### src/rtl/ks_add_rr_scheduler.sv
// Round-robin scheduler sharing one registered adder between NREQ requesters, with tagged
// in-order responses through a credit-protected FIFO. Optional carry chaining: KS_SCHED_CHAIN_EN.
module ks_add_rr_scheduler #(
  parameter int BW     = 16,
  parameter int NREQ   = 4,
  parameter int LAT    = 1,
  parameter int FDEPTH = 4
) (
  input  logic                     CLK,
  input  logic                     RESET,
  input  logic [NREQ-1:0]          req_valid,
  output logic [NREQ-1:0]          req_ready,
  input  logic [NREQ*BW-1:0]       req_a,
  input  logic [NREQ*BW-1:0]       req_b,
  input  logic [NREQ-1:0]          req_cin,
`ifdef KS_SCHED_CHAIN_EN
  input  logic [NREQ-1:0]          req_chain,
`endif
  output logic [BW-1:0]            add_a,
  output logic [BW-1:0]            add_b,
  output logic                     add_cin,
  input  logic [BW-1:0]            add_sum,
  input  logic                     add_cout,
  output logic                     rsp_valid,
  input  logic                     rsp_ready,
  output logic [$clog2(NREQ)-1:0]  rsp_id,
  output logic [BW-1:0]            rsp_sum,
  output logic                     rsp_cout
);
  localparam int IDW = $clog2(NREQ);
  localparam int CW  = $clog2(FDEPTH + 1);
  localparam int PW  = (FDEPTH > 1) ? $clog2(FDEPTH) : 1;
  localparam int EW  = IDW + BW + 1;

  logic [IDW-1:0]  ptr_q, ptr_d;
  logic [CW-1:0]   credits_q, credits_d, count_q, count_d;
  logic [PW-1:0]   wr_ptr_q, wr_ptr_d, rd_ptr_q, rd_ptr_d;
  logic            sr_valid_q [LAT];
  logic            sr_valid_d [LAT];
  logic [IDW-1:0]  sr_id_q [LAT];
  logic [IDW-1:0]  sr_id_d [LAT];
  logic [EW-1:0]   fifo_mem [FDEPTH];
  logic [EW-1:0]   head;
  logic [NREQ-1:0] eligible;
  logic [IDW-1:0]  grant_id;
  logic            grant_any, push, pop;
  int              idx;

`ifdef KS_SCHED_CHAIN_EN
  logic            lock_q, lock_d, pend_q, pend_d, carry_q, carry_d;
  logic [IDW-1:0]  lock_id_q, lock_id_d;
  logic            sr_chain_q [LAT];
  logic            sr_chain_d [LAT];
  logic            chain_ret, chain_ok;

  // The chained beat's result is the newest in flight, so its tag marks when the carry is back.
  assign chain_ret = sr_valid_q[LAT-1] & sr_chain_q[LAT-1];
  assign chain_ok  = !pend_q || chain_ret;
  always_comb begin
    eligible = req_valid;
    if (lock_q) eligible = req_valid & (NREQ'(1) << lock_id_q) & {NREQ{chain_ok}};
  end
`else
  assign eligible = req_valid;
`endif

  always_comb begin
    grant_any = 1'b0;
    grant_id  = '0;
    idx       = 0;
    if (!RESET && credits_q != '0) begin
      for (int k = 0; k < NREQ; k++) begin
        idx = (int'(ptr_q) + k) % NREQ;
        if (!grant_any && eligible[idx]) begin
          grant_any = 1'b1;
          grant_id  = IDW'(idx);
        end
      end
    end
  end

  always_comb begin
    req_ready = '0;
    add_a     = '0;
    add_b     = '0;
    add_cin   = 1'b0;
    if (grant_any) begin
      req_ready[grant_id] = 1'b1;
      add_a   = req_a[grant_id*BW +: BW];
      add_b   = req_b[grant_id*BW +: BW];
      add_cin = req_cin[grant_id];
`ifdef KS_SCHED_CHAIN_EN
      if (lock_q) add_cin = pend_q ? add_cout : carry_q;
`endif
    end
  end

  assign push = sr_valid_q[LAT-1];
  assign pop  = rsp_ready && (count_q != '0);

  always_comb begin
    sr_valid_d[0] = grant_any;
    sr_id_d[0]    = grant_id;
    for (int i = 1; i < LAT; i++) begin
      sr_valid_d[i] = sr_valid_q[i-1];
      sr_id_d[i]    = sr_id_q[i-1];
    end
    ptr_d = ptr_q;
    if (grant_any) ptr_d = (grant_id == IDW'(NREQ - 1)) ? '0 : grant_id + 1'b1;
    // A grant and a pop in the same cycle cancel out.
    credits_d = credits_q - CW'(grant_any) + CW'(pop);
    count_d   = count_q + CW'(push) - CW'(pop);
    wr_ptr_d  = wr_ptr_q;
    rd_ptr_d  = rd_ptr_q;
    if (push) wr_ptr_d = (wr_ptr_q == PW'(FDEPTH - 1)) ? '0 : wr_ptr_q + 1'b1;
    if (pop)  rd_ptr_d = (rd_ptr_q == PW'(FDEPTH - 1)) ? '0 : rd_ptr_q + 1'b1;
  end

`ifdef KS_SCHED_CHAIN_EN
  always_comb begin
    lock_d        = lock_q;
    lock_id_d     = lock_id_q;
    pend_d        = pend_q;
    carry_d       = carry_q;
    sr_chain_d[0] = grant_any & req_chain[grant_id];
    for (int i = 1; i < LAT; i++) sr_chain_d[i] = sr_chain_q[i-1];
    if (chain_ret) begin
      carry_d = add_cout;
      pend_d  = 1'b0;
    end
    if (grant_any) begin
      lock_d    = req_chain[grant_id];
      lock_id_d = grant_id;
      if (req_chain[grant_id]) pend_d = 1'b1;
    end
  end

  always_ff @(posedge CLK) begin
    if (RESET) begin
      lock_q    <= 1'b0;
      lock_id_q <= '0;
      pend_q    <= 1'b0;
      carry_q   <= 1'b0;
      for (int i = 0; i < LAT; i++) sr_chain_q[i] <= 1'b0;
    end else begin
      lock_q    <= lock_d;
      lock_id_q <= lock_id_d;
      pend_q    <= pend_d;
      carry_q   <= carry_d;
      for (int i = 0; i < LAT; i++) sr_chain_q[i] <= sr_chain_d[i];
    end
  end
`endif

  always_ff @(posedge CLK) begin
    if (RESET) begin
      ptr_q     <= '0;
      credits_q <= CW'(FDEPTH);
      count_q   <= '0;
      wr_ptr_q  <= '0;
      rd_ptr_q  <= '0;
      for (int i = 0; i < LAT; i++) begin
        sr_valid_q[i] <= 1'b0;
        sr_id_q[i]    <= '0;
      end
    end else begin
      ptr_q     <= ptr_d;
      credits_q <= credits_d;
      count_q   <= count_d;
      wr_ptr_q  <= wr_ptr_d;
      rd_ptr_q  <= rd_ptr_d;
      for (int i = 0; i < LAT; i++) begin
        sr_valid_q[i] <= sr_valid_d[i];
        sr_id_q[i]    <= sr_id_d[i];
      end
    end
  end

  always_ff @(posedge CLK) begin
    if (!RESET && push) fifo_mem[wr_ptr_q] <= {sr_id_q[LAT-1], add_cout, add_sum};
  end

  // Head fields are masked so an empty FIFO presents zeros rather than stale data.
  assign head      = fifo_mem[rd_ptr_q];
  assign rsp_valid = !RESET && (count_q != '0);
  assign rsp_id    = rsp_valid ? head[EW-1 -: IDW] : '0;
  assign rsp_cout  = rsp_valid ? head[BW] : 1'b0;
  assign rsp_sum   = rsp_valid ? head[BW-1:0] : '0;
endmodule

### config.mk
export PLATFORM = ihp-sg13g2
export DESIGN_NAME = ks_add_rr_scheduler
export DESIGN_NICKNAME = d
export VERILOG_FILES = /design/src/rtl/ks_add_rr_scheduler.sv
export SDC_FILE = /design/constraint.sdc
export NUM_CORES = 1
export LEC_CHECK = 0
export BUFFER_PORTS_ARGS = -buffer_cell sg13g2_buf_2
export CAP_MARGIN = 40
export CORE_MARGIN = 20
export CORE_UTILIZATION = 53
export CTS_CLUSTER_SIZE = 4
export DETAILED_ROUTE_END_ITERATION = 10
export GPL_TIMING_DRIVEN = 1
export PLACE_DENSITY_LB_ADDON = 0.25
export SLEW_MARGIN = 20
export SYNTH_ARGS = -nofsm -noshare
export SYNTH_HDL_FRONTEND = slang
export SYNTH_SLANG_ARGS = --single-unit
### constraint.sdc
create_clock -name CLK -period 1.5 [get_ports CLK]
set_input_delay 0.15 -clock CLK [delete_from_list [all_inputs] [get_ports CLK]]
set_output_delay 0.15 -clock CLK [all_outputs]
set_load 0.05 [all_outputs]
==> flow_summary.ini, run 1 <==
[logic_synthesis]
synthSimpleGateAreaFrac_pct = 14.7
synth_top_cell_by_area = dfrbpq_1
synth_area_per_cell_um2 = 19.8
ys_dominant_reg_cell = dfrbpq_1
ys_types = 36
netlist_area_um2 = 10400
synth_seq_area_share_pct = 43.9
synth_xor_xnor_area_share_pct = 1.26
yosys_warnings = 1
synthTopCellsByArea = dfrbpq_1 (44%), mux2_1 (13%), a22oi_1 (7.2%), mux4_1 (7.0%), and2_1 (4.9%)
synth_top_area_share_pct = 43.9
synth_mux_area_share_pct = 20.3
ys_ff_latch = 93
synth_compound_area_share_pct = 11.3
synth_cells = 524
synth_comb_area_leader = multiplexers

[place]
dpl_cell_area_um2 = 12900
portBuffers = 212
dp_hpwl_mm = 20.6
place_congestion = 0.670
dp_slack_ps = -61.2

[detailed_routing]
drc = 0
initialDrtViolationCount = 347
vias_per_cell = 5.91
vias = 5279
ant_nets = 0
wirelength_mm = 26.1
wire_per_inst_um = 29.2
dr.pass1.iters = 5

[worst_setup_path]
rr_endpoint = ptr_q[1]
cp.arrival_ps = 1640
r2r_start = ptr_q[1]
path_cells = buf_1, inv_1, a221oi_1, buf_2, a221oi_1, buf_8, buf_4, a22oi_1, o21ai_1, buf_4
critPathLaunch = ptr_q[1]
cp_data_required_time_ps = 1350
critPathMaxStageDelay_ps = 230
reg2reg_slack_ps = 250
critical_path.slowest_cell = a221oi_1
cp-end-kind = primary output
r2r_cells = 9
crit_fanout = 8
worst-setup-path-type = reg2out
start_kind = flip-flop

[clock_network]
cts_max_level = 4
cts_root_buf = buf_8
tritoncts.num_buffers = 17
cts.sinks = 93
cts_tree = done
cts_buffer_depth = 2
clk_latency_ps = 290
cts.clk_slew.worst_paths_ps = 30

[grt]
grt_pass1_wl_mm = 38.8
overflow = 0
track_usage_pct = 10.8
grt_max_degree = 17
antenna_found_initial = 0
grt_pass1_vias = 5460

[power]
p_per_area_nw_per_um2 = 829
ir_worst_vdd_mv = 10.0
leakage_nw = 413

[timing]
drv_fanout = 1
tightestPinTransition_ps = 320
tns_ps = -8370
finalCritPeriodShare_pct = 119
fin_crit_ps = 1790
max_freq_mhz = 559
drv_slew = 0
hold_violations = 0
relSlewSlack_pct = 87.2
finalSetupViolations = 37
rsz0062_at_grt = true
fin_ws_ps = -289
finalClockSkew_ps = 3.66

[hold_path]
hold_depth = 2
holdPathEnd = fifo_mem[1][7]
hold_path.class = in2reg
hold_start = add_sum[7]

[floorplanning]
core_um2 = 19000
ios = 213
dieArea_um2 = 32400
rows = 36
chipHeight_um = 180
start_util_pct = 54.6
dieWidth_um = 180
taps = 0

[status]
violations = fanout limit, setup timing
status = complete, but fails checks

[final_layout]
drive_above_1_share_pct = 34.9
layout.nets = 1048
utilization_pct = 75.8
final_area_um2 = 14400
syn_to_final_growth_pct = 38.8
diodes = 0

[flow_run]
max-cap-violations = 0
-- logic make-up after synthesis --
kind of cell | count (synthesis)
other | 1
buffers and inverters | 61
DFF | 93
muxes | 95
AOI/OAI and AO/OA | 114
and+or+nand+nor | 151
xor gates and xnor gates | 9
-- stage by stage --
stage          std cells  power [W]  hold slack [ps]
6_report             893     0.0119             68.1
3_5_place_dp         857    0.00904              311
5_1_grt              893     0.0124             37.9
3_3_place_gp         857    0.00889              302
2_1_floorplan        616    0.00814              279
4_1_cts              890     0.0118             47.1
-- worst max-delay path by stage --
stage                      endpoint  slack, ps
after floorplan            add_a[1]         60
after global placement    add_b[11]         -6
after detailed placement   add_a[2]        -60
after CTS                  add_a[4]       -210
after global routing      add_a[15]       -340
final                      add_a[9]       -290
-- final cells by class --
| class | count | area, µm² |
|---|---|---|
| clock buffers | 17 | 749 |
| multi-input cells | 369 | 4960 |
| tie cells | 93 | 675 |
| flip-flops and latches | 93 | 4560 |
| inverters | 8 | 49.0 |
| clock inverters | 3 | 16.3 |
| fillers | 801 | 4610 |
| repair buffers | 310 | 3390 |
-- sequential cells by signal, summed over array words and instances, names as in the netlist, named ones only --
register,cells
fifo_mem,76
credits_q,3
sr_valid_q,1
ptr_q,2
count_q,3
rd_ptr_q,2
wr_ptr_q,2
sr_id_q,2
-- synth_stat cells, types with 2 or more instances --
| master | number |
|---|---|
| buf_2 | 10 |
| xor2_1 | 3 |
| buf_8 | 12 |
| and3_2 | 10 |
| nor4_1 | 3 |
| nor2b_1 | 6 |
| buf_1 | 13 |
| a221oi_1 | 3 |
| buf_4 | 15 |
| mux4_1 | 19 |
| mux2_1 | 76 |
| nand2_1 | 4 |
| xnor2_1 | 6 |
| nor3_1 | 6 |
| o21ai_1 | 35 |
| and2_1 | 56 |
| or2_1 | 2 |
| or3_1 | 3 |
| a21oi_1 | 6 |
| dfrbpq_1 | 93 |
| a22oi_1 | 69 |
| nand2b_1 | 6 |
| and4_1 | 2 |
| and3_1 | 28 |
| buf_16 | 3 |
| nor2_1 | 17 |
| nor2b_2 | 2 |
| nand3_1 | 2 |
| inv_1 | 7 |
-- layer usage --
layer	vias up	routed length, µm	GRT usage, %
Metal5	-	41	0
Metal1	2671	-	-
Metal4	11	1040	0.353
Metal3	208	11800	17.2
Metal2	2389	13200	26.6
-- cell usage in the layout, fill, tap and decap left out, types with 3 or more instances in the layout --
cell type	Yosys	routed
xnor2_1	6	6
tiehi	1	93
nor3_1	6	5
buf_1	13	37
a21oi_1	6	5
mux2_1	76	76
inv_1	7	10
nor2b_2	2	4
nor2b_1	6	4
mux4_1	19	19
buf_2	10	205
and3_2	10	10
xor2_1	3	3
nand2b_1	6	6
a221oi_1	3	3
buf_4	15	43
nor4_1	3	3
and3_1	28	28
nor2_1	17	17
or3_1	3	3
buf_16	3	18
dfrbpq_1	93	90
a22oi_1	69	69
buf_8	12	24
dfrbpq_2	0	3
nand2_1	4	3
and2_1	56	56
o21ai_1	35	35
-- worst max-delay path, delay by kind of cell, from the launching register on --
kind	cells	cell delay (ps)
buffers and inverters	6	680
AO/OA/AOI/OAI	4	450
flip-flops	1	210
-- what timing repair did --
action / in CTS / in global routing
pin swaps: 29 / 16
resized for setup: 79 / 21
setup buffers: 14 / 4
hold buffers: 0 / 0
setup endpoints to repair: 41 / 45
-- report_power, final --
group / switching [W] / internal (W)
clock network: 0.000725 / 0.00160
registers: 0.000383 / 0.00467
logic: 0.00221 / 0.00235
No activity file was read; power rests on OpenSTA's default activity.
==> run 2: changes to the inputs <==
- clock period: 1.5 -> 1.92 ns (I/O delays scaled with it)
==> run 2 against run 1 <==
Compared with the run above: the flow finishes with violations (fanout limit); combinational power down 30%; hold slack about the same; via count barely moved; largest cell class unchanged.
==> flow_summary.ini, run 2 (synthesis results as in run 1) <==
[status]
status = complete, but fails checks
violations = fanout limit

[worst_setup_path]
critPathMaxStageDelay_ps = 240
r2r_start = ptr_q[1]
crit_top_cell = buf_8
cp-end-kind = primary output
path_cells = buf_8, or4_1, a22oi_1, buf_8, buf_8, buf_8, a22oi_1, o21ai_1, buf_4
reg2reg_slack_ps = 650
start_kind = flip-flop
cp_data_required_time_ps = 1730
r2r_cells = 10
crit_fanout = 8
cp_top_family = buffers and inverters
rr_endpoint = ptr_q[1]
worst-setup-path-type = reg2out
cp.arrival_ps = 1680
worst-path-buf-inv = 5
critical_path.slowest_cell = or4_1

[final_layout]
instances_no_fill = 884
top_regs = fifo_mem: 76 flops, count_q: 3 flops, credits_q: 3 flops
largest_register_ffs = 76
multi_input_area_um2 = 4960
drive_above_1_share_pct = 32.5
nFillCells = 831
diodes = 0
layout.nets = 1039
final_common_cell = buf_2
top_register = fifo_mem
syn_to_final_growth_pct = 33.0
final_cell_mix = buf_2 (228), tiehi (93), dfrbpq_1 (91)
seqCellArea_um2 = 4560

[floorplanning]
taps = 0
chipHeight_um = 180
core_um2 = 19000
dieWidth_um = 180
ios = 213
start_util_pct = 54.6
rows = 36
dieArea_um2 = 32400

[power]
ir_worst_vdd_mv = 6.33
leakage_nw = 435
finalPower_w = 0.00896
p_per_area_nw_per_um2 = 649

[clock_network]
cts_max_level = 4
tritoncts.num_buffers = 17
cts.sinks = 93
cts_root_buf = buf_8
clk_latency_ps = 300
cts_tree = done
cts.clk_slew.worst_paths_ps = 30
hold_buffers = 0
cts_buffer_depth = 2

[detailed_routing]
metal3WireLength_mm = 11.8
ant_nets = 0
metal2_length_mm = 12.4
vias = 5280
dr.pass1.iters = 4
wl_metal4_mm = 1.05
initialDrtViolationCount = 324
wirelength_mm = 25.2
vias_per_cell = 5.97
drc = 0
wire_per_inst_um = 28.5

[timing]
relSlewSlack_pct = 86.1
drv_fanout = 1
finalSetupViolations = 0
hold_violations = 0
max_freq_mhz = 534
drv_slew = 0
fin_crit_ps = 1870
finalCritPeriodShare_pct = 97.6
tightestPinTransition_ps = 348
finalClockSkew_ps = 7.00
fin_ws_ps = 46.6

[hold_path]
holdPathEnd = count_q[0]
hold_depth = 2
hold_start = RESET
hold_path.class = in2reg

[grt]
antenna_found_initial = 0
grtUsagemetal3_pct = 16.8
grt_max_degree = 17
grt_pass1_vias = 5390
track_usage_pct = 10.3
grtUsagemetal2_pct = 25.0
overflow = 0
grt_pass1_wl_mm = 37.3
globalRoute.busiestLayer = Metal2
grt.metal4_usage_pct = 0.381

[place]
portBuffers = 212
placedCellCount = 842
place_congestion = 0.673
dp_slack_ps = 35.2
dp_hpwl_mm = 20.3

[flow_run]
max-cap-violations = 0
==> run 2: repair_timing <==
| action | in CTS | in global routing |
|---|---|---|
| resized for setup | 18 | 28 |
| endpoints found under the setup margin | 34 | 34 |
| setup buffers | 7 | 15 |
| pin swaps | 2 | 9 |
==> run 2: worst reg2reg max path: stages (launching register included) <==
cell and delay [ps]:
dfrbpq_2 230, buf_8 100, nor2b_1 40, a221oi_1 110, buf_2 130, a22oi_1 110
buf_8 120, buf_2 80, buf_2 90, o21ai_1 100, o21ai_1 70
==> run 2: per-stage QoR <==
step                utilization, %  cell area, µm²  hold slack (ps)  TNS, ps
global placement              66.8           12700              300        0
floorplan                        -           11000              287        0
finish                        72.6           13800             68.2        0
detailed placement            66.8           12700              307        0
CTS                           71.5           13600             54.5        0
global route                  72.6           13800             60.7    -29.9
==> run 2: worst max-delay path by stage <==
stage / startpoint / end / slack [ps] / depth (start not counted)
finish: ptr_q[1] / add_a[3] / 50 / 9
CTS: ptr_q[1] / add_a[0] / 10 / 10
floorplan: ptr_q[0] / add_a[1] / 440 / 8
detailed placement: ptr_q[1] / add_a[3] / 40 / 9
global route: ptr_q[1] / add_b[3] / -10 / 9
global placement: ptr_q[1] / add_b[5] / 160 / 9
==> run 2: layout make-up <==
| class | count | area share (%) |
|---|---|---|
| repair buffers | 301 | 20.2 |
| clock inverters | 3 | 0.118 |
| tie cells | 93 | 4.89 |
| clock buffers | 17 | 5.43 |
| multi-input cells | 369 | 35.9 |
| inverters | 8 | 0.355 |
| flip-flops and latches | 93 | 33.0 |
==> run 2: where the power goes <==
| part | internal, W | switching, W |
|---|---|---|
| clock | 0.00125 | 0.000559 |
| sequential | 0.00364 | 0.000301 |
| combinational | 0.00155 | 0.00166 |
==> run 2: layer usage <==
layer   vias to the layer above  part of all wire [%]
Metal5                        -                  0.13
Metal4                        2                   4.2
Metal3                      190                    47
Metal2                     2440                    49
Metal1                     2648                     -
==> run 3: changes to the inputs <==
- CORE_UTILIZATION: 53 -> 55
- clock period: 1.92 -> 2.2 ns (I/O delays scaled with it)
==> run 3 against run 2 <==
Compared with the run above: the flow still finishes with violations (fanout limit); utilization is 0.34 points higher; via count is 3.1% lower; combinational power is 17% lower; total power is 22% lower; critical path type unchanged; largest cell class unchanged.
==> flow_summary.ini, run 3 (synthesis results as in run 1) <==
[final_layout]
top_register = fifo_mem
top_regs = fifo_mem: 76 flops, count_q: 3 flops, credits_q: 3 flops
final_common_cell = buf_2
utilization_pct = 72.9
layout.nets = 1026
syn_to_final_growth_pct = 27.2
largest_register_ffs = 76
final_cell_mix = buf_2 (225), dfrbpq_1 (93), tiehi (93)
drive_above_1_share_pct = 30.1
final_area_um2 = 13200
diodes = 0

[detailed_routing]
wire_per_inst_um = 28.2
vias = 5117
wirelength_mm = 24.6
ant_nets = 0
initialDrtViolationCount = 247
vias_per_cell = 5.87
drc = 0
dr.pass1.iters = 4

[flow_run]
max-cap-violations = 0

[timing]
hold_violations = 0
fin_crit_ps = 2100
drv_fanout = 1
tightestPinTransition_ps = 508
finalCritPeriodShare_pct = 95.5
relSlewSlack_pct = 79.7
drv_slew = 0
holdWs_ps = 66.0
max_freq_mhz = 476
fin_ws_ps = 98.4
finalClockSkew_ps = 5.84
finalSetupViolations = 0

[clock_network]
tritoncts.num_buffers = 17
cts_root_buf = buf_4
cts_tree = done
cts.sinks = 93
cts_max_level = 4
cts.clk_slew.worst_paths_ps = 30
clk_latency_ps = 330
cts_buffer_depth = 2

[place]
dpl_cell_area_um2 = 12700
place_congestion = 0.665
portBuffers = 212
dp_slack_ps = 129
dp_hpwl_mm = 20.4

[grt]
grtUsagemetal2_pct = 25.5
grt.metal4_usage_pct = 0.0871
overflow = 0
grt_pass1_vias = 5326
grt_max_degree = 17
globalRoute.busiestLayer = Metal2
grtUsagemetal3_pct = 16.6
grt_pass1_wl_mm = 36.6
track_usage_pct = 10.3
antenna_found_initial = 0

[status]
violations = fanout limit
status = complete, but fails checks

[floorplanning]
rows = 35
dieArea_um2 = 31500
taps = 0
chipHeight_um = 177
ios = 213
core_um2 = 18100
dieWidth_um = 177
start_util_pct = 57.3

[power]
p_per_area_nw_per_um2 = 533
finalPower_w = 0.00703
ir_worst_vdd_mv = 10.4
leakage_nw = 398

[worst_setup_path]
cp-end-kind = primary output
worst-setup-path-type = reg2out
crit_fanout = 8
cp_data_required_time_ps = 1980
r2r_cells = 6
cp.arrival_ps = 1880
start_kind = flip-flop

[hold_path]
hold_depth = 2
hold_path.class = in2reg
run 3: metrics by stage:
step                setup TNS, ps  instances
floorplan                       0        616
detailed placement              0        845
CTS                             0        868
global route                -12.9        871
finish                          0        871
global placement                0        845
run 3: worst max-delay path: stages, from the launching register on:
cell and delay, ps:
dfrbpq_1 210, buf_2 130, nor2b_1 130, a22oi_1 100, buf_2 120, a22oi_1 110, buf_1 140, buf_1 190
a22oi_1 140, o21ai_1 110, buf_2 170
run 3: report_power, final:
part	internal (W)	switching (W)	total (W)
clock network	0.000552	0.000391	0.000943
logic	0.00124	0.00141	0.00265
registers	0.00317	0.000260	0.00343
total	0.00497	0.00206	0.00703
run 3: timing repair:
item,CTS,global route
hold buffers,0,0
endpoints found under the setup margin,31,30
resized for setup,2,7
setup buffers,3,3
gates cloned,0,0
endpoints found under the hold margin,0,0
pin swaps,2,1
run 3: layer usage:
layer   wire length (µm)  up-vias
Metal1                 -     2627
Metal2             12500     2290
Metal3             11000      200
Metal4              1000        0
Metal5                 0        -
run 3: layout make-up:
type,count,area [µm²]
Tie cell,93,675
Fill cell,801,4900
Inverter,8,49.0
Timing Repair Buffer,288,2550
Sequential cell,93,4560
Clock buffer,17,392
Multi-Input combinational cell,369,4960
Clock inverter,3,16.3
run 3: path summary, 6_finish.rpt:
check	start	end	slack, ps
worst max-delay path	ptr_q[1]	add_a[11]	100
worst min-delay path	RESET	wr_ptr_q[1]	70
worst max register to register	credits_q[1]	credits_q[1]	830
worst min register to register	fifo_mem[0][17]	fifo_mem[0][17]	320
